`config.mk`:
```
export PLATFORM = asap7
export DESIGN_NAME = nco_freq_est_flat
export DESIGN_NICKNAME = d
export VERILOG_FILES = /design/src/rtl/nco_freq_est_pkg.sv /design/src/rtl/nco_freq_est_if.sv /design/src/rtl/nco_recip_div.sv /design/src/rtl/nco_freq_est.sv /design/src/flat_wrapper.sv
export SDC_FILE = /design/constraint.sdc
export NUM_CORES = 1
export LEC_CHECK = 0
export BUFFER_PORTS_ARGS = -buffer_cell BUFx3_ASAP7_75t_R
export CORE_MARGIN = 1
export CORE_UTILIZATION = 45
export CORNER = BC
export DETAILED_ROUTE_END_ITERATION = 10
export GPL_TIMING_DRIVEN = 0
export PLACE_DENSITY = 0.71
export SETUP_SLACK_MARGIN = 15.0
export SLEW_MARGIN = 25
export SYNTH_ARGS = -nofsm -noshare
export SYNTH_HDL_FRONTEND = slang
export SYNTH_SLANG_ARGS = --single-unit
```
`constraint.sdc`:
```
# times in ps, capacitances in fF
create_clock -name clk -period 360 [get_ports clk]
set_clock_uncertainty 15 [all_clocks]
set_input_delay 36 -clock clk [delete_from_list [all_inputs] [get_ports clk]]
set_output_delay 36 -clock clk [all_outputs]
set_load 2 [all_outputs]
```
`src/rtl/nco_freq_est_pkg.sv`:
```
// Shared state type and sizing helpers for the NCO frequency estimator
// and its reciprocal divider.
package nco_est_pkg;

    typedef enum logic [1:0] {IDLE, COUNT, DIVIDE, OUT} est_state_t;

    localparam int DEF_APR      = 16;
    localparam int DEF_LOG2NPER = 2;
    localparam int NPER         = 1 << DEF_LOG2NPER;
    localparam int NUM_SHIFT    = DEF_APR + DEF_LOG2NPER;

    function automatic int nper_of(input int log2nper);
        return 1 << log2nper;
    endfunction

    function automatic int num_shift_of(input int apr, input int log2nper);
        return apr + log2nper;
    endfunction

    function automatic int quot_width(input int apr);
        return apr;
    endfunction

    function automatic int rem_width(input int cw);
        return cw + 1;
    endfunction

endpackage

```
`src/rtl/nco_freq_est_if.sv`:
```
// Sample-in / estimate-out bundle of the NCO frequency estimator.
interface nco_freq_est_if #(
    parameter int mpr = 10,
    parameter int apr = 16
);
    logic signed [mpr-1:0] fsin_i;
    logic                  in_valid;
    logic [apr-1:0]        phi_inc_o;
    logic                  est_valid;
    logic                  ovf;
    logic                  busy;

    modport master (
        output fsin_i, in_valid,
        input  phi_inc_o, est_valid, ovf, busy
    );

    modport slave (
        input  fsin_i, in_valid,
        output phi_inc_o, est_valid, ovf, busy
    );
endinterface

```
`src/rtl/nco_recip_div.sv`:
```
// Sequential restoring divider: 2^num_shift / divisor, one quotient bit per
// clken cycle, MSB first; done pulses when the last bit has been produced.
module nco_recip_div
    import nco_est_pkg::*;
#(
    parameter int apr      = DEF_APR,
    parameter int LOG2NPER = DEF_LOG2NPER,
    parameter int CW       = 20
) (
    input  logic                       clk,
    input  logic                       reset,
    input  logic                       clken,
    input  logic                       start,
    input  logic [CW-1:0]              divisor,
    output logic [quot_width(apr)-1:0] quotient,
    output logic                       done
);
    localparam int QW = quot_width(apr);
    localparam int RW = rem_width(CW);
    localparam int BW = (QW > 1) ? $clog2(QW) : 1;
    // Dividend is a single 1 followed by zeros: the bits above the QW
    // quotient positions fold into this starting remainder (always < divisor).
    localparam int            INIT_SHIFT = num_shift_of(apr, LOG2NPER) - QW;
    localparam logic [RW-1:0] REM_INIT   = RW'(1) << INIT_SHIFT;

    logic [RW-1:0] rem_q, rem_shift, rem_next;
    logic [CW-1:0] den_q;
    logic [QW-1:0] quot_q;
    logic [BW-1:0] bit_cnt;
    logic          run_q, fits;

    always_comb begin
        rem_shift = rem_q << 1;
        fits      = rem_shift >= {1'b0, den_q};
        rem_next  = fits ? rem_shift - {1'b0, den_q} : rem_shift;
    end

    // NOTE: clocked state uses non-blocking assignments so every register
    // samples pre-edge values regardless of statement order.
    always_ff @(posedge clk) begin
        if (reset) begin
            rem_q   <= '0;
            den_q   <= '0;
            quot_q  <= '0;
            bit_cnt <= '0;
            run_q   <= 1'b0;
            done    <= 1'b0;
        end else if (clken) begin
            done <= 1'b0;
            if (start) begin
                rem_q   <= REM_INIT;
                den_q   <= divisor;
                quot_q  <= '0;
                bit_cnt <= '0;
                run_q   <= 1'b1;
            end else if (run_q) begin
                rem_q   <= rem_next;
                quot_q  <= {quot_q[QW-2:0], fits};
                bit_cnt <= bit_cnt + BW'(1);
                if (bit_cnt == BW'(QW - 1)) begin
                    run_q <= 1'b0;
                    done  <= 1'b1;
                end
            end
        end
    end

    assign quotient = quot_q;

endmodule

```
`src/rtl/nco_freq_est.sv`:
```
// Frequency estimator: counts samples over NPER rising zero crossings and
// converts the count into the equivalent NCO phase-increment word.
module nco_freq_est
    import nco_est_pkg::*;
#(
    parameter int mpr      = 10,
    parameter int apr      = DEF_APR,
    parameter int LOG2NPER = DEF_LOG2NPER,
    parameter int CW       = 20,
    parameter int HYST     = 8
) (
    input logic           clk,
    input logic           reset,
    input logic           clken,
    nco_freq_est_if.slave bus
);
    localparam int                    NPER_L    = nper_of(LOG2NPER);
    localparam int                    PW        = LOG2NPER + 1;
    localparam logic [CW-1:0]         SCNT_LAST = CW'((1 << CW) - 2);
    localparam logic signed [mpr-1:0] ARM_LEVEL = mpr'(-HYST);

    est_state_t     state_q, state_d;
    logic           armed_q;
    logic [CW-1:0]  scnt_q;
    logic [PW-1:0]  pcnt_q;
    logic [apr-1:0] phi_q;
    logic           ovf_q;
    logic [apr-1:0] quotient;
    logic           div_done;
    logic           accept, detect, arm_hit, crossing, last_cross, timeout;

    assign accept     = clken & bus.in_valid;
    assign detect     = accept & ((state_q == IDLE) | (state_q == COUNT));
    assign arm_hit    = bus.fsin_i <= ARM_LEVEL;
    assign crossing   = detect & armed_q & ~bus.fsin_i[mpr-1];
    assign last_cross = (state_q == COUNT) & crossing & (pcnt_q == PW'(NPER_L - 1));
    // Timeout fires on the sample that would bring scnt to all-ones.
    assign timeout    = (state_q == COUNT) & accept & ~last_cross & (scnt_q == SCNT_LAST);

    always_comb begin
        // NOTE: default first so no branch leaves state_d unassigned (no latch).
        state_d = state_q;
        unique case (state_q)
            IDLE:    if (crossing) state_d = COUNT;
            COUNT: begin
                if (last_cross)   state_d = DIVIDE;
                else if (timeout) state_d = OUT;
            end
            DIVIDE:  if (div_done) state_d = OUT;
            OUT:     state_d = IDLE;
            default: state_d = IDLE;
        endcase
    end

    always_ff @(posedge clk) begin
        if (reset)      state_q <= IDLE;
        else if (clken) state_q <= state_d;
    end

    always_ff @(posedge clk) begin
        if (reset) begin
            armed_q <= 1'b0;
            scnt_q  <= '0;
            pcnt_q  <= '0;
            phi_q   <= '0;
            ovf_q   <= 1'b0;
        end else if (clken) begin
            if (last_cross) begin
                armed_q <= 1'b0;
            end else if (detect) begin
                if (arm_hit)       armed_q <= 1'b1;
                else if (crossing) armed_q <= 1'b0;
            end

            if ((state_q == IDLE) && crossing) begin
                scnt_q <= '0;
                pcnt_q <= '0;
            end else if ((state_q == COUNT) && accept) begin
                scnt_q <= scnt_q + CW'(1);
                if (crossing) pcnt_q <= pcnt_q + PW'(1);
            end

            if ((state_q == DIVIDE) && div_done) begin
                phi_q <= quotient;
                ovf_q <= 1'b0;
            end else if (timeout) begin
                phi_q <= '0;
                ovf_q <= 1'b1;
            end
        end
    end

    nco_recip_div #(
        .apr      (apr),
        .LOG2NPER (LOG2NPER),
        .CW       (CW)
    ) u_div (
        .clk      (clk),
        .reset    (reset),
        .clken    (clken),
        .start    (last_cross),
        .divisor  (scnt_q + CW'(1)),
        .quotient (quotient),
        .done     (div_done)
    );

    assign bus.phi_inc_o = phi_q;
    assign bus.est_valid = (state_q == OUT);
    assign bus.ovf       = ovf_q & (state_q == OUT);
    assign bus.busy      = (state_q == COUNT) | (state_q == DIVIDE);

endmodule

```
`src/flat_wrapper.sv`:
```
// flat-port wrapper written by rule: the top's interface ports become plain ports
module nco_freq_est_flat import nco_est_pkg::*;
#(
    parameter int mpr      = 10,
    parameter int apr      = DEF_APR,
    parameter int LOG2NPER = DEF_LOG2NPER,
    parameter int CW       = 20,
    parameter int HYST     = 8
)
  (clk, reset, clken, bus_fsin_i, bus_in_valid, bus_phi_inc_o, bus_est_valid, bus_ovf, bus_busy);
  nco_freq_est_if #(.mpr(mpr), .apr(apr)) bus_i ();
  input logic clk;
  input logic reset;
  input logic clken;
  input wire logic [$bits(bus_i.fsin_i)-1:0] bus_fsin_i;
  input wire logic [$bits(bus_i.in_valid)-1:0] bus_in_valid;
  output wire logic [$bits(bus_i.phi_inc_o)-1:0] bus_phi_inc_o;
  output wire logic [$bits(bus_i.est_valid)-1:0] bus_est_valid;
  output wire logic [$bits(bus_i.ovf)-1:0] bus_ovf;
  output wire logic [$bits(bus_i.busy)-1:0] bus_busy;
  assign bus_i.fsin_i = bus_fsin_i;
  assign bus_i.in_valid = bus_in_valid;
  assign bus_phi_inc_o = bus_i.phi_inc_o;
  assign bus_est_valid = bus_i.est_valid;
  assign bus_ovf = bus_i.ovf;
  assign bus_busy = bus_i.busy;
  nco_freq_est #(.mpr(mpr), .apr(apr), .LOG2NPER(LOG2NPER), .CW(CW), .HYST(HYST)) u_core (.clk(clk), .reset(reset), .clken(clken), .bus(bus_i));
endmodule
```
`asap7_excerpts/config.mk`:
```
# Excerpt of asap7/config.mk
# A value set with ?= is a default, which the design's own settings replace.
export DONT_USE_CELLS          = *x1p*_ASAP7* *xp*_ASAP7*
export DONT_USE_CELLS          += SDF* ICG*
export IO_PLACER_H             ?= M4
export IO_PLACER_V             ?= M5
export MIN_ROUTING_LAYER       ?= M2
export MIN_CLK_ROUTING_LAYER   ?= M4
export MAX_ROUTING_LAYER       ?= M7
```
`asap7_excerpts/tech.lef`:
```
# Excerpt of asap7/lef/asap7_tech_1x_201209.lef
LAYER M1
  TYPE ROUTING ;
  DIRECTION VERTICAL ;
  PITCH 0.036 ;
  WIDTH 0.018 ;
END M1
LAYER M2
  TYPE ROUTING ;
  DIRECTION HORIZONTAL ;
  WIDTH 0.018 ;
  PITCH 0.045 0.036 ;
END M2
LAYER M3
  TYPE ROUTING ;
  DIRECTION VERTICAL ;
  PITCH 0.036 ;
  WIDTH 0.018 ;
END M3
LAYER M4
  TYPE ROUTING ;
  DIRECTION HORIZONTAL ;
  PITCH 0.048 ;
  WIDTH 0.024 ;
END M4
LAYER M5
  TYPE ROUTING ;
  DIRECTION VERTICAL ;
  PITCH 0.048 ;
  WIDTH 0.024 ;
END M5
LAYER M6
  TYPE ROUTING ;
  DIRECTION HORIZONTAL ;
  PITCH 0.064 ;
  WIDTH 0.032 ;
END M6
LAYER M7
  TYPE ROUTING ;
  DIRECTION VERTICAL ;
  PITCH 0.064 ;
  WIDTH 0.032 ;
  TYPE ROUTING ;
  DIRECTION VERTICAL ;
END M7
# Excerpt of asap7/lef/asap7sc7p5t_28_R_1x_220121a.lef
SITE asap7sc7p5t
  CLASS CORE ;
  SIZE 0.054 BY 0.270 ;
END asap7sc7p5t
```
`asap7_excerpts/setRC.tcl`:
```
# Excerpt of asap7/setRC.tcl
# Resistance in kohm and capacitance in fF, per um of wire. Final timing uses extracted values instead.
set_layer_rc -layer M2 -resistance 4.62311E-02 -capacitance 1.84542E-01
set_layer_rc -layer M3 -resistance 3.63251E-02 -capacitance 1.53955E-01
set_layer_rc -layer M4 -resistance 2.03083E-02 -capacitance 1.89434E-01
set_layer_rc -layer M5 -resistance 1.93005E-02 -capacitance 1.71593E-01
set_layer_rc -layer M6 -resistance 1.18619E-02 -capacitance 1.76146E-01
set_layer_rc -layer M7 -resistance 1.25311E-02 -capacitance 1.47030E-01
set_wire_rc -signal -resistance 3.23151E-02 -capacitance 1.73323E-01
set_wire_rc -clock -resistance 5.13971E-02 -capacitance 1.44549E-01
```
`asap7_excerpts/cells.lib`:
```
/* Parts of the Liberty data used for synthesis and timing (excerpt, values as in the source). It
   holds, for a selection of cell families, the type with the most total area after synthesis (run
   1). Some cells of the worst setup path after synthesis (run 1) are included. Some of that path's
   arcs have their delay table, with only the index points near the path's slews and loads. Of an
   arc's conditions, only those that set its delay on the path are kept. Further tables are
   examples, with their first few index points only. All files have the units and conditions of the
   first. Other cells, attributes and tables are omitted. */
/* asap7/lib/NLDM/asap7sc7p5t_AO_RVT_FF_nldm_211120.lib.gz */
library (asap7sc7p5t_AO_RVT_FF_nldm_211120) {
  delay_model : table_lookup;
  capacitive_load_unit (1,ff);
  leakage_power_unit : "1pW";
  time_unit : "1ps";
  voltage_unit : "1V";
  nom_temperature : 0;
  nom_voltage : 0.77;
  operating_conditions (PVT_0P77V_0C) {
    process : 1;
    temperature : 0;
    voltage : 0.77;
  }
  lu_table_template (delay_template_7x7_x1) {
    variable_1 : input_net_transition;
    variable_2 : total_output_net_capacitance;
  }
  cell (AO221x1_ASAP7_75t_R) {
    area : 0.1458;
    pin (Y) {
      direction : output;
      function : "(A1 * A2) + (B1 * B2) + (C)";
      timing () {
        related_pin : "C";
        timing_sense : positive_unate;
        timing_type : combinational;
        when : "(A1 * !A2 * B1 * !B2)";
        cell_fall (delay_template_7x7_x1) {
          index_1 ("5, 10");
          index_2 ("2.88, 5.76, 11.52");
          values ( \
            "27.8095, 35.2134, 48.896", \
            "28.9409, 36.3468, 50.0355" \
          );
        }
      }
    }
    pin (A1) {
      direction : input;
      capacitance : 0.524398;
      rise_capacitance : 0.51688;
      fall_capacitance : 0.524398;
    }
    pin (A2) {
      direction : input;
      capacitance : 0.490212;
      rise_capacitance : 0.487368;
      fall_capacitance : 0.490212;
    }
    pin (B1) {
      direction : input;
      capacitance : 0.570435;
      rise_capacitance : 0.570421;
      fall_capacitance : 0.570435;
    }
    pin (B2) {
      direction : input;
      capacitance : 0.537586;
      rise_capacitance : 0.537586;
      fall_capacitance : 0.532511;
    }
    pin (C) {
      direction : input;
      capacitance : 0.534412;
      rise_capacitance : 0.526688;
      fall_capacitance : 0.534412;
    }
  }
}
/* asap7/lib/NLDM/asap7sc7p5t_INVBUF_RVT_FF_nldm_220122.lib.gz */
library (asap7sc7p5t_INVBUF_RVT_FF_nldm_211120) {
  lu_table_template (delay_template_7x7_x1) {
    variable_1 : input_net_transition;
    variable_2 : total_output_net_capacitance;
  }
  cell (INVx1_ASAP7_75t_R) {
    area : 0.04374;
    leakage_power () {
      value : 32.6162;
    }
    pin (Y) {
      direction : output;
      function : "!A";
      timing () {
        related_pin : "A";
        timing_sense : negative_unate;
        timing_type : combinational;
        cell_rise (delay_template_7x7_x1) {
          index_1 ("10, 20");
          index_2 ("2.88, 5.76");
          values ( \
            "12.5882, 20.1878", \
            "16.0743, 23.6779" \
          );
        }
      }
    }
    pin (A) {
      direction : input;
      capacitance : 0.683716;
      rise_capacitance : 0.683678;
      fall_capacitance : 0.683716;
    }
  }
}
/* asap7/lib/NLDM/asap7sc7p5t_OA_RVT_FF_nldm_211120.lib.gz */
library (asap7sc7p5t_OA_RVT_FF_nldm_211120) {
  lu_table_template (delay_template_7x7_x1) {
    variable_1 : input_net_transition;
    variable_2 : total_output_net_capacitance;
  }
  cell (OA21x2_ASAP7_75t_R) {
    area : 0.10206;
    leakage_power () {
      value : 118.393;
    }
    pin (Y) {
      direction : output;
      function : "(A1 * B) + (A2 * B)";
    }
    pin (A1) {
      direction : input;
      capacitance : 0.618357;
      rise_capacitance : 0.61012;
      fall_capacitance : 0.618357;
    }
    pin (A2) {
      direction : input;
      capacitance : 0.64849;
      rise_capacitance : 0.64849;
      fall_capacitance : 0.648421;
    }
    pin (B) {
      direction : input;
      capacitance : 0.636321;
      rise_capacitance : 0.636321;
      fall_capacitance : 0.629252;
    }
  }
  cell (OA31x2_ASAP7_75t_R) {
    area : 0.2187;
    pin (Y) {
      direction : output;
      function : "(A1 * B1) + (A2 * B1) + (A3 * B1)";
      timing () {
        related_pin : "A1";
        timing_sense : positive_unate;
        timing_type : combinational;
        cell_rise (delay_template_7x7_x1) {
          index_1 ("20, 40");
          index_2 ("1.44, 2.88");
          values ( \
            "25.3348, 28.122", \
            "30.8592, 33.5804" \
          );
        }
      }
    }
    pin (A1) {
      direction : input;
      capacitance : 0.976859;
      rise_capacitance : 0.958731;
      fall_capacitance : 0.976859;
    }
    pin (A2) {
      direction : input;
      capacitance : 0.981166;
      rise_capacitance : 0.965254;
      fall_capacitance : 0.981166;
    }
    pin (A3) {
      direction : input;
      capacitance : 1.15869;
      rise_capacitance : 1.15869;
      fall_capacitance : 1.1571;
    }
    pin (B1) {
      direction : input;
      capacitance : 0.556164;
      rise_capacitance : 0.556164;
      fall_capacitance : 0.54864;
    }
  }
}
/* asap7/lib/NLDM/asap7sc7p5t_SIMPLE_RVT_FF_nldm_211120.lib.gz */
library (asap7sc7p5t_SIMPLE_RVT_FF_nldm_250407) {
  lu_table_template (delay_template_7x7) {
    variable_1 : input_net_transition;
    variable_2 : total_output_net_capacitance;
  }
  power_lut_template (power_template_7x7) {
    variable_1 : input_transition_time;
    variable_2 : total_output_net_capacitance;
  }
  cell (AND2x2_ASAP7_75t_R) {
    area : 0.08748;
    cell_leakage_power : 91.3895;
    leakage_power () {
      value : 91.3895;
    }
    pin (Y) {
      direction : output;
      function : "(A * B)";
      timing () {
        related_pin : "B";
        timing_sense : positive_unate;
        timing_type : combinational;
        cell_fall (delay_template_7x7) {
          index_1 ("20, 40, 80");
          index_2 ("1.44, 2.88");
          values ( \
            "18.7696, 20.9977", \
            "23.5796, 25.9486", \
            "30.38, 32.9329" \
          );
        }
      }
    }
    pin (A) {
      direction : input;
      capacitance : 0.565527;
      rise_capacitance : 0.565527;
      fall_capacitance : 0.554236;
    }
    pin (B) {
      direction : input;
      capacitance : 0.577011;
      rise_capacitance : 0.576139;
      fall_capacitance : 0.577011;
    }
  }
  cell (NAND2x1_ASAP7_75t_R) {
    area : 0.08748;
    pin (Y) {
      direction : output;
      function : "(!A) + (!B)";
      timing () {
        related_pin : "B";
        timing_sense : negative_unate;
        timing_type : combinational;
        cell_rise (delay_template_7x7) {
          index_1 ("5, 10");
          index_2 ("0.72, 1.44, 2.88");
          values ( \
            "6.22961, 8.31209, 12.2772", \
            "7.80387, 9.91639, 13.8902" \
          );
        }
      }
    }
    pin (A) {
      direction : input;
      capacitance : 1.07898;
      rise_capacitance : 1.07898;
      fall_capacitance : 1.04531;
    }
    pin (B) {
      direction : input;
      capacitance : 1.08055;
      rise_capacitance : 1.07894;
      fall_capacitance : 1.08055;
    }
  }
  cell (XNOR2x2_ASAP7_75t_R) {
    area : 0.16038;
    cell_leakage_power : 154.365;
    leakage_power () {
      value : 154.365;
    }
    pin (Y) {
      direction : output;
      function : "(A * B) + (!A * !B)";
      timing () {
        related_pin : "B";
        timing_sense : negative_unate;
        timing_type : combinational;
        when : "!A";
        cell_fall (delay_template_7x7) {
          index_1 ("5, 10, 20");
          index_2 ("1.44, 2.88, 5.76");
          values ( \
            "24.56, 27.1547, 31.4057", \
            "25.7601, 28.3497, 32.6001", \
            "27.6704, 30.2613, 34.5213" \
          );
        }
      }
      internal_power () {
        related_pin : "B";
        rise_power (power_template_7x7) {
          index_1 ("5, 10");
          index_2 ("1.44, 2.88, 5.76");
          values ( \
            "1.28126, 1.30148, 1.31864", \
            "1.26902, 1.28803, 1.30624" \
          );
        }
      }
    }
    pin (A) {
      direction : input;
      capacitance : 1.08224;
      rise_capacitance : 1.07583;
      fall_capacitance : 1.08224;
    }
    pin (B) {
      direction : input;
      capacitance : 1.01434;
      rise_capacitance : 1.01434;
      fall_capacitance : 0.918217;
    }
  }
}
/* asap7/lib/NLDM/asap7sc7p5t_SEQ_RVT_FF_nldm_220123.lib */
library (asap7sc7p5t_SEQ_RVT_FF_nldm_220123) {
  lu_table_template (delay_template_7x7) {
    variable_1 : input_net_transition;
    variable_2 : total_output_net_capacitance;
  }
  power_lut_template (passive_power_template_7x1) {
    variable_1 : input_transition_time;
  }
  cell (DFFHQNx1_ASAP7_75t_R) {
    area : 0.2916;
    leakage_power () {
      value : 150.698;
    }
    pin (QN) {
      direction : output;
      function : "IQN";
      timing () {
        related_pin : "CLK";
        timing_sense : non_unate;
        timing_type : rising_edge;
        cell_fall (delay_template_7x7) {
          index_1 ("5, 10");
          index_2 ("0.72, 1.44, 2.88");
          values ( \
            "32.221, 35.789, 41.5655", \
            "33.746, 37.3171, 43.095" \
          );
        }
      }
    }
    pin (CLK) {
      direction : input;
      capacitance : 0.52201;
      rise_capacitance : 0.517449;
      fall_capacitance : 0.52201;
      internal_power () {
        when : "(!D * !QN)";
        fall_power (passive_power_template_7x1) {
          index_1 ("5, 10, 20");
          values ( \
            "0.729938, 0.724046, 0.718802" \
          );
        }
      }
    }
    pin (D) {
      direction : input;
      capacitance : 0.62135;
      rise_capacitance : 0.62135;
      fall_capacitance : 0.619256;
    }
    ff (IQN,IQNN) {
      clocked_on : "CLK";
      next_state : "!D";
    }
  }
}
```
### Word level (Yosys, flattened, before mapping)

Index checks and enable logic that the tools add are counted.

* register bits after elaboration: 105
* logic and storage cells: 89

* $add $sub $neg: 4
* magnitude comparators: 2
* equality and inequality tests: 9
* multiplexer cells: 31
* bitwise logic cells: 14
* reduce and logical (&&, ||, !) cells: 17

Operators by type and width (count)
* $mux W20: 5
* $mux W16: 4
* $ge A21 B20 Y1: 1
* $add A20 B1 Y20 const B: 1
* $eq A20 B20 Y1 const B: 1
* $sub A20 B20 Y20: 1
* $mux W1: 12
* $and A1 B1 Y1: 10
* $le A10 B4 Y1 const B: 1
* $reduce_bool A2 Y1: 5
* $mux W3: 3
* $mux W2: 4
* $mux W4: 2
* $pmux W2 S4: 1
* $reduce_and A2 Y1: 4
* $reduce_and A3 Y1: 2
* $add A4 B1 Y4 const B: 1
* $eq A2 B2 Y1 const B: 2
* $eq A4 B4 Y1 const B: 1
* $reduce_and A4 Y1: 1
* $add A3 B1 Y3 const B: 1
* $eq A3 B2 Y1 const B: 1
* $logic_and A1 B1 Y1: 3
* $ne A3 B1 Y1 const B: 1
* 7 further kinds: 9

### Logic depth before layout (Yosys ltp)

Gate-level depths: netlist (run 1).

* depth after elaboration: 13
* depth in mapped cells: 12
* depth with buffers taken out: 12

### Modules after synthesis

Synthesis (run 1) repeated with hierarchy kept, for this count alone.

* cell total of the unflattened synthesis: 751
* area, all modules: 96.957 um^2

By module, submodules not included
* nco_recip_div: times used 1, cells an instance 466, area an instance 59.851 um^2, sequential area each 18.079 um^2
* nco_freq_est: times used 1, cells an instance 285, area an instance 37.106 um^2, sequential area each 12.539 um^2

### Worst setup path after synthesis (run 1)

No wires, ideal clock.

* kind: flip-flop to flip-flop
* start: register u_core.u_div.rem_q[0]
* end: register u_core.u_div.rem_q[12]
* library setup time: 13.5 ps
* data arrival time: 271.8 ps
* required time: 331.5 ps
* setup slack: 59.7 ps
* stages on the path, launching flop included: 13
* cell sequence: DFFHQNx1 INVx1 FAx1 AND2x2 AO221x1 AOI21x1 OA31x2 AND4x1 AO21x1 XNOR2x2 NAND2x1 XNOR2x2 OAI22x1

* word-level cells in the longest chain between the ends: 4
* elaborated cells between the ends (all ways): 5
* classes of those cells: add/sub (1); order compare (1); mux (3)

Ends and longest elaborated chain
* start: declaration: line nco_recip_div.sv:26 `logic [RW-1:0] rem_q, rem_shift, rem_next;`
* start signal: assignment: line nco_recip_div.sv:57 `rem_q <= rem_next;`
* $sub A20 B20 Y20 or $ge A21 B20 Y1 (tied branches): line nco_recip_div.sv:35, nco_recip_div.sv:34
* $mux W20 (*): line nco_recip_div.sv:35 `rem_next = fits ? rem_shift - {1'b0, den_q} : rem_shift;`
* $mux W20 (*): line nco_recip_div.sv:56 `end else if (run_q) begin`
* $mux W20 (*): line nco_recip_div.sv:50 `if (start) begin`

Every way passes the cells marked *; elsewhere a longest branch is shown, timed or not. The select of a mux whose other input is x is not followed.
A chain may end at the register's enable or synchronous reset.

### Final worst setup path (run 1)

* start: register u_core.u_div.rem_q[7]
* end: register u_core.u_div.rem_q[12]

The elaborated chain is that of the path after synthesis.

### The excerpt's cells in the synthesized netlist (run 1)

Cells by type
* DFFHQNx1: count 105, area 30.618 um^2
* XNOR2x2: count 48, area 7.698 um^2
* AND2x2: count 57, area 4.986 um^2
* OA21x2: count 44, area 4.491 um^2
* INVx1: count 89, area 3.893 um^2
* NAND2x1: count 42, area 3.674 um^2
* AO221x1: count 7, area 1.021 um^2
* OA31x2: count 2, area 0.437 um^2
* types not in the excerpt (39): count 369, area 39.512 um^2
* total: count 763, area 96.330 um^2

### Slew, load and delay along the worst setup path after synthesis (run 1)

No wires, ideal clock.

* kind: flip-flop to flip-flop
* launch clock arrival: 0.0 ps

Arc by arc
* DFFHQNx1: pins CLK -> QN, transitions rise -> fall, slew at the input 0.0 ps, load capacitance 1.88 fF, cell delay 36.0 ps
* INVx1: pins A -> Y, transitions fall -> rise, slew at the input 19.6 ps, load capacitance 3.86 fF, cell delay 18.5 ps
* FAx1: pins A -> CON, transitions rise -> fall, slew at the input 26.6 ps, load capacitance 2.07 fF, cell delay 21.1 ps
* AND2x2: pins B -> Y, transitions fall -> fall, slew at the input 34.2 ps, load capacitance 0.53 fF, cell delay 20.7 ps
* AO221x1: pins C -> Y, transitions fall -> fall, slew at the input 6.0 ps, load capacitance 2.91 fF, cell delay 28.1 ps
* AOI21x1: pins A2 -> Y, transitions fall -> rise, slew at the input 19.4 ps, load capacitance 2.62 fF, cell delay 15.9 ps
* OA31x2: pins A1 -> Y, transitions rise -> rise, slew at the input 21.9 ps, load capacitance 2.55 fF, cell delay 28.0 ps
* AND4x1: pins D -> Y, transitions rise -> rise, slew at the input 13.1 ps, load capacitance 0.63 fF, cell delay 22.1 ps
* AO21x1: pins B -> Y, transitions rise -> rise, slew at the input 10.1 ps, load capacitance 1.01 fF, cell delay 12.7 ps
* XNOR2x2: pins B -> Y, transitions rise -> fall, slew at the input 9.5 ps, load capacitance 1.08 fF, cell delay 25.0 ps
* NAND2x1: pins B -> Y, transitions fall -> rise, slew at the input 7.9 ps, load capacitance 1.01 fF, cell delay 8.0 ps
* XNOR2x2: pins B -> Y, transitions rise -> fall, slew at the input 12.2 ps, load capacitance 1.23 fF, cell delay 25.8 ps
* OAI22x1: pins B2 -> Y, transitions fall -> rise, slew at the input 8.1 ps, load capacitance 0.62 fF, cell delay 9.7 ps

* data arrival time: 271.8 ps
* required time: 331.5 ps
* setup slack: 59.7 ps

==> flow_summary.toml, run 1 <==
[synthesis]
synth.area.top_cells = "DFFHQNx1 32%, XNOR2x2 8.0%, AND2x2 5.2%"
synth_common_cells = "105 x DFFHQNx1, 89 x INVx1, 57 x AND2x2"
syn_area_um2 = 96.3
syn_nets = 778
synth_top_area_cell = "DFFHQNx1"
synth_most_common_cell = "DFFHQNx1"
async_flop_share = 0
synth.distinct_cells = 47
synth.top_cell.area_share = 0.318
ys_seq_area_frac = 0.318
synth_top_flop_cell = "DFFHQNx1"
ys.warnings.count = 1
syn_inst = 763
avgSynthCellArea_um2 = 0.126
synth-seq-cells = 105

[setup_path]
cp_data_required_time_ps = 385
rr_worst_depth = 10
criticalPathCategory = "reg2reg"
crit_path_start_kind = "register"
crit_cells = 10
cp_slowest_stage_delay_ps = 53
cp_top_family = "simple AND/OR/NAND/NOR gates"
worstSetupEndpointType = "register"
cp_common_cell = "XNOR2x2"
worstPathCellList = "XNOR2x2 -> AND2x2 -> AO32x1 -> AO33x2 -> OR4x2 -> AND2x4 -> BUFx6f -> NAND2x1 -> XNOR2x2 -> OAI22x1"
endpoint = "u_core.u_div.rem_q[12]"
crit_arrival_ps = 354
r2r_start = "u_core.u_div.rem_q[7]"
crit_fanout = 10
startpoint = "u_core.u_div.rem_q[7]"
worst-path-buf-inv = 1
r2r_slack_ps = 32
cp_slowest_cell = "DFFHQNx1"
worst_r2r_endpoint = "u_core.u_div.rem_q[12]"

[timing]
slew_viol_final = 0
relSlewSlack = 0.830
period_share = 0.912
setup_viol = 0
fmax_ghz = 3.05
worstMarginPinSlew_ps = 54.4
min_period_ps = 328
rsz0062_at_grt = "false"
hold_viol = 0
fin_setup_tns_ps = 0

[finish]
diodes = 0
drive_above_1_share = 0.421
nets = 824
instances_no_fill = 920
area_delta_synth_final_pct = 9.73

[clock_network]
postCtsHoldBufs = 4
cts-root-buf = "BUFx4"
numCtsBuffers = 9
clock_sinks = 105
clock_latency_ps = 55
path_clk_slew_ps = 31
cts.repair.resized = 0
cts_tree = "built"
cts_setup_buffers = 0
ctsHtreeMaxLevel = 3
clock_path_buffers = 2

[drt]
wl_um = 1800
route.detailed.drc = 0
drt_iter0_markers = 154
wl_per_cell_um = 1.95
ant_nets = 0
first_pass_iters = 4
via_per_inst = 7.11
vias = 6544

[power]
p_total_mw = 0.758
ir_worst_vdd_v = 0.00236
p_leak_nw = 79.1
p_int_mw = 0.538
p_sw_mw = 0.220
p_sw_frac = 0.290
powerDensity_nw_per_um2 = 7170
p_comb_frac = 0.032
pwr-share-seq = 0.577
power.share.clock = 0.390

[global_route]
grt_pass1_wl_um = 2870
gr-total-overflow = 0
grt_use_total = 0.0789
grt_max_degree = 24
grt_pass1_vias = 5933

[floorplanning]
die_y_um = 16.6
dieWidth_um = 16.6
initial_utilization = 0.462
boundaryPins = 33
fp-row-count = 53
die_area_um2 = 277
core_region_area_um2 = 209

[placement]
io_buffers = 31
dp.cells = 900
place_congestion = 0.583
dpl.hpwl_um = 1330

[run]
cap_viol_max_count = 0

[hold_path]
hold_class = "in2reg"

[status]
status = "completed"
[cell families after synthesis]
| logic type | count (synthesis) | synth area share |
|---|---|---|
| xor gates and xnor gates | 64 | 0.107 |
| AOI/OAI and AO/OA | 199 | 0.237 |
| and+or+nand+nor | 255 | 0.245 |
| buffers and inverters | 132 | 0.0810 |
| adders and majority gates | 8 | 0.0117 |
| DFF | 105 | 0.318 |
[how the worst min path moves through the flow]
stage | from | endpoint | slack, ps | cells after the start
6_report | clken | u_core.state_q[1] | 4 | 4
5_1_grt | clken | u_core.state_q[1] | 1 | 4
4_1_cts | clken | u_core.state_q[1] | 0.7 | 4
3_5_place_dp | u_core.u_div.rem_q[14] | u_core.u_div.rem_q[14] | 24 | 1
3_3_place_gp | u_core.u_div.rem_q[14] | u_core.u_div.rem_q[14] | 24 | 1
2_1_floorplan | u_core.u_div.rem_q[14] | u_core.u_div.rem_q[14] | 23 | 1
[power groups by stage]
stage	logic, mW	clock network (mW)	registers, mW
after floorplan	0.0160	0	0.455
after global placement	0.0235	0	0.455
after detailed placement	0.0236	0	0.455
after CTS	0.0247	0.302	0.437
after global routing	0.0256	0.312	0.438
final	0.0246	0.296	0.437
[stage by stage]
stage | util | worst slack, ps | area (um^2) | hold WS [ps]
2_1_floorplan | - | 59.7 | 96.3 | 22.9
3_3_place_gp | 0.490 | 42.5 | 102 | 24.1
3_5_place_dp | 0.490 | 41.7 | 102 | 24.0
4_1_cts | 0.507 | 34.8 | 106 | 0.734
5_1_grt | 0.507 | 25.5 | 106 | 1.36
6_report | 0.507 | 31.7 | 106 | 4.14
[layout by cell type (no fill, tap or decap), drive strengths merged, types with 3 or more instances in the layout]
master / Yosys / layout
DFFHQN: 105 / 105
INV: 91 / 92
BUF: 41 / 85
AND2: 59 / 59
XNOR2: 52 / 52
OR3: 50 / 50
OA21: 44 / 44
AO21: 44 / 44
NAND2: 44 / 44
NOR2: 38 / 38
OA211: 35 / 35
AND3: 24 / 24
OR2: 17 / 17
OAI21: 15 / 15
OAI22: 13 / 13
XOR2: 12 / 12
AO22: 12 / 12
AOI21: 11 / 11
OR4: 11 / 11
AO221: 7 / 7
MAJ: 7 / 7
AND4: 6 / 6
CKINVDC: 0 / 6
AOI211: 4 / 4
OR5: 3 / 3
OA22: 3 / 3
AO32: 3 / 3
AOI22: 3 / 3
[sequential cells by signal, summed over array words and instances (netlist names)]
signal	flops
u_core.armed_q	1
u_core.bus.phi_inc_o	16
u_core.ovf_q	1
u_core.pcnt_q	3
u_core.scnt_q	20
u_core.state_q	2
u_core.u_div.bit_cnt	4
u_core.u_div.den_q	20
u_core.u_div.done	1
u_core.u_div.quotient	16
u_core.u_div.rem_q	20
u_core.u_div.run_q	1
[routing by layer]
| metal | wire [um] | GRT usage |
|---|---|---|
| M2 | 782 | 0.193 |
| M3 | 864 | 0.153 |
| M4 | 115 | 0.0190 |
| M5 | 35 | 0.0192 |
| M6 | 0 | 0 |
| M7 | 0 | 0 |
[layout make-up]
cell class	instances	area, um^2
inverter	91	4.02
tap	106	3.09
timing repair buffer	35	3.00
fill	1059	103
clock inverter	7	2.36
clock buffer	9	0.919
multi-input combinational	526	57.9
sequential	105	30.6
buffer	41	3.78
[worst reg2reg max path, delay by kind of cell, from the launching register on]
kind | cells | stage delay, ps
AO/OA/AOI/OAI | 3 | 67
flip-flops | 1 | 53
XOR/XNOR | 2 | 57
AND/OR/NAND/NOR | 4 | 104
buffers and inverters | 1 | 20
Note: power is estimated with default switching activity, not from simulation.
==> inputs of run 2 (changes only) <==
CORE_MARGIN = 0.75   (was 1)
CORE_UTILIZATION = 49   (was 45)
PLACE_DENSITY = 0.75   (was 0.71)
==> flow_summary.toml, run 2 (synthesis results as in run 1) <==
[status]
status = "completed"

[finish]
layout_common_cells = "105 x DFFHQNx1, 89 x INVx1, 57 x AND2x2"
multi_input_area_um2 = 57.9
drive_above_1_share = 0.421
final_common_cell = "DFFHQNx1"
area_delta_synth_final_pct = 8.99
diodes = 0
fill_cells = 1011
nets = 824
ff_latch_area_um2 = 30.6
top_regs = "u_core.scnt_q (20), u_core.u_div.den_q (20), u_core.u_div.rem_q (20)"

[floorplanning]
die_area_um2 = 241
initial_utilization = 0.500
dieWidth_um = 15.5
boundaryPins = 33
die_y_um = 15.5
core_region_area_um2 = 193
fp-row-count = 51

[drt]
first_pass_iters = 5
vias = 6568
drt_iter0_markers = 183
ant_nets = 0
route.detailed.drc = 0
wl_um = 1730
wl_per_cell_um = 1.89
via_per_inst = 7.17

[timing]
setup_viol = 0
min_period_ps = 324
hold_viol = 0
slew_viol_final = 0
rsz0062_at_grt = "false"
fin_setup_tns_ps = 0
fmax_ghz = 3.09
worstMarginPinSlew_ps = 52.9
relSlewSlack = 0.835
period_share = 0.899

[power]
p_leak_nw = 79.0
powerDensity_nw_per_um2 = 7080
p_total_mw = 0.743
ir_worst_vdd_v = 0.00315

[global_route]
grt_max_degree = 23
grt.busiest_layer = "M2"
grt_use_total = 0.0881
grt_pass1_wl_um = 2800
grtUsagem4 = 0.0186
gr-usage-m3 = 0.174
grt.m2_usage = 0.217
grt_pass1_vias = 5960
gr-total-overflow = 0

[setup_path]
cp_top_family = "simple AND/OR/NAND/NOR gates"
worstPathCellList = "XNOR2x2 -> AND2x2 -> AO32x1 -> AO33x2 -> OR4x2 -> AND2x4 -> BUFx6f -> NAND2x1 -> XNOR2x2 -> OAI22x1"
endpoint = "u_core.u_div.rem_q[17]"
crit_fanout = 10
crit_path_start_kind = "register"
criticalPathCategory = "reg2reg"
cp_common_cell = "XNOR2x2"
cp_slowest_stage_delay_ps = 52
worstSetupEndpointType = "register"
worst_r2r_endpoint = "u_core.u_div.rem_q[17]"
r2r_start = "u_core.u_div.rem_q[7]"
r2r_slack_ps = 36
startpoint = "u_core.u_div.rem_q[7]"
worst-path-buf-inv = 1
cp_data_required_time_ps = 385
rr_worst_depth = 10
crit_cells = 10
crit_arrival_ps = 348
cp_slowest_cell = "DFFHQNx1"

[clock_network]
clock_sinks = 105
cts_tree = "built"
ctsHtreeMaxLevel = 3
cts-root-buf = "BUFx4"
clock_path_buffers = 2
path_clk_slew_ps = 28
clock_latency_ps = 53
numCtsBuffers = 9

[placement]
place_congestion = 0.572
io_buffers = 31
dpl.hpwl_um = 1280

[hold_path]
holdCritStartpoint = "clken"
hold_class = "in2reg"

[run]
cap_viol_max_count = 0
## run 2: cell types whose count changed in the layout (fill, tap and decap cells not counted), sizes merged
cell,delta
CKINVDC,-2
INV,+2
## run 2: metal layers
metal	wire length (um)	part of all wire
M7	0	0
M6	0	0
M5	23	0.013
M4	115	0.067
M3	844	0.49
M2	745	0.43
## run 2: tightest hold or removal path, delay by kind of cell
kind	cells	cell delay [ps]
AO/OA/AOI/OAI	2	25
buffers and inverters	2	24
## run 2: timing repair
action | CTS | global route
endpoints found under the hold margin | 4 | 0
setup buffers | 0 | 0
hold buffers | 4 | 0
resized for setup | 0 | 0
endpoints found under the setup margin | 0 | 0
## run 2: report_power, final
| group | total [mW] | internal [mW] | switching [mW] |
|---|---|---|---|
| combinational | 0.0244 | 0.00921 | 0.0151 |
| clock | 0.282 | 0.0881 | 0.194 |
| sequential | 0.437 | 0.437 | 0.000386 |
| total | 0.743 | 0.534 | 0.209 |
## run 2: how the worst min path moves through the flow
stage | cells past startpoint | endpoint | slack [ps]
after floorplan | 1 | u_core.u_div.rem_q[14] | 23
after global routing | 4 | u_core.state_q[1] | 2
after detailed placement | 1 | u_core.u_div.rem_q[14] | 25
after CTS | 4 | u_core.state_q[1] | 2
final | 4 | u_core.state_q[1] | 5
after global placement | 1 | u_core.u_div.rem_q[14] | 24
## run 2: per-stage QoR
step                      hold WS, ps  setup WS, ps  instance area (um^2)  instances   util
after floorplan                  22.9          59.7                  96.3        763      -
after global placement           24.5          43.5                   102        896  0.530
after detailed placement         25.0          43.5                   102        896  0.530
after CTS                        2.09          38.6                   105        916  0.545
after global routing             2.23          30.0                   105        916  0.545
final                            5.47          36.4                   105        916  0.545
## run 2: area by class of cell
class / instances / share of cell area
clock buffers: 9 / 0.00875
clock inverters: 7 / 0.0168
flip-flops and latches: 105 / 0.292
inverters: 91 / 0.0383
multi-input cells: 526 / 0.552
well taps: 102 / 0.0283
plain buffers: 41 / 0.0360
repair buffers: 35 / 0.0286
==> inputs of run 3 (changes only) <==
CORE_UTILIZATION = 50   (was 49)
PLACE_DENSITY = 0.76   (was 0.75)
==> flow_summary.toml, run 3 (synthesis results as in run 1) <==
[floorplanning]
initial_utilization = 0.506
core_region_area_um2 = 190
dieWidth_um = 15.4
die_y_um = 15.4
die_area_um2 = 237
fp-row-count = 51
boundaryPins = 33

[power]
p_leak_nw = 79.4
powerDensity_nw_per_um2 = 7400
ir_worst_vdd_v = 0.00298

[finish]
multi_input_area_um2 = 57.9
area_delta_synth_final_pct = 8.99
ff_latch_area_um2 = 30.6
drive_above_1_share = 0.421
fin_util = 0.552
fill_cells = 977
nets = 824
layout_common_cells = "105 x DFFHQNx1, 89 x INVx1, 57 x AND2x2"
final_common_cell = "DFFHQNx1"
diodes = 0
top_regs = "u_core.scnt_q (20), u_core.u_div.den_q (20), u_core.u_div.rem_q (20)"

[run]
cap_viol_max_count = 0

[global_route]
grt_max_degree = 21
grt_use_total = 0.0932
grt_pass1_wl_um = 2820
gr-total-overflow = 0
grt_pass1_vias = 6058

[drt]
wl_m2_um = 731
wl_um = 1730
drt_iter0_markers = 144
via_per_inst = 7.20
wl_m4_um = 117
route.detailed.drc = 0
ant_nets = 0
wl_per_cell_um = 1.89
first_pass_iters = 4
dr_wl_m3_um = 850
vias = 6599

[timing]
layout_setup_ws_ps = 36.5
period_share = 0.899
setup_viol = 0
worstMarginPinSlew_ps = 55.1
fmax_ghz = 3.09
hold_viol = 0
slew_viol_final = 0
rsz0062_at_grt = "false"
min_period_ps = 324
relSlewSlack = 0.828
fin_setup_tns_ps = 0

[setup_path]
worst-path-buf-inv = 1
crit_fanout = 10
worstPathCellList = "XNOR2x2 -> AND2x2 -> AO32x1 -> AO33x2 -> OR4x2 -> AND2x4 -> BUFx6f -> NAND2x1 -> XNOR2x2 -> OAI22x1"
cp_slowest_stage_delay_ps = 52
crit_arrival_ps = 347
criticalPathCategory = "reg2reg"
cp_common_cell = "XNOR2x2"
worstSetupEndpointType = "register"
cp_top_family = "simple AND/OR/NAND/NOR gates"
crit_path_start_kind = "register"
cp_data_required_time_ps = 384
cp_slowest_cell = "DFFHQNx1"

[clock_network]
numCtsBuffers = 9
cts-root-buf = "BUFx4"
clock_latency_ps = 53
clock_sinks = 105
cts_setup_buffers = 0
ctsHtreeMaxLevel = 3
clock_path_buffers = 2
cts_tree = "built"
path_clk_slew_ps = 26

[status]
status = "completed"

[placement]
place_congestion = 0.590
pre_cts_ws_ps = 43.5
io_buffers = 31
dpl.hpwl_um = 1280

[hold_path]
hold_class = "in2reg"
[run 3: cell count changes in the layout (fill, tap and decap cells not counted)]
cell	previous run	this run
CKINVDCx8	1	0
BUFx24	0	1
CKINVDCx6p67	0	1
CKINVDCx11	1	0
BUFx12	0	1
CKINVDCx5p33	1	0
[run 3: through the flow]
| stage | power [mW] | cell area, um^2 | instances | hold WS (ps) |
|---|---|---|---|---|
| global placement | 0.479 | 102 | 896 | 24.5 |
| detailed placement | 0.479 | 102 | 896 | 24.5 |
| finish | 0.777 | 105 | 916 | 4.53 |
| global route | 0.792 | 105 | 916 | 2.65 |
| CTS | 0.781 | 105 | 916 | 3.48 |
| floorplan | 0.471 | 96.3 | 763 | 22.9 |
[run 3: where the power goes]
group / switching [mW] / total (mW) / internal, mW / leakage (nW)
clock: 0.181 / 0.316 / 0.134 / 2.00
combinational: 0.0150 / 0.0243 / 0.00920 / 60.1
sequential: 0.000384 / 0.437 / 0.437 / 17.3
total: 0.197 / 0.777 / 0.580 / 79.4
[run 3: final cells by class]
cell class              count  share of cell area
clock inverters             5              0.0104
multi-input cells         526               0.552
plain buffers              41              0.0360
repair buffers             35              0.0286
inverters                  91              0.0383
well taps                 102              0.0283
clock buffers              11              0.0151
flip-flops and latches    105               0.292
[run 3: layer usage]
metal	up-vias	part of all wire	global-route usage
M1	2668	-	-
M2	3618	0.42	0.227
M3	279	0.49	0.183
M4	34	0.068	0.0221
M5	0	0.017	0.0207
M6	0	0	0
M7	-	0	0
[run 3: what timing repair did]
item,in CTS,in global routing
endpoints found under the hold margin,4,0
hold buffers,4,0
gates resized for setup,0,0
[run 3: path summary, 6_finish.rpt]
check,end,cells after the start,startpoint,slack (ps)
max,u_core.u_div.rem_q[17],10,u_core.u_div.rem_q[7],36
min,u_core.u_div.rem_q[2],4,reset,5
min reg2reg,u_core.u_div.rem_q[14],1,u_core.u_div.rem_q[14],25
max reg2reg,u_core.u_div.rem_q[17],10,u_core.u_div.rem_q[7],36
[run 3: worst register-to-register path, delay by kind of cell, from the launching register on]
kind,cells,stage delay [ps]
and+or+nand+nor,4,102
buffers and inverters,1,19
DFF,1,52
AOI/OAI and AO/OA,3,66
xor gates and xnor gates,2,56
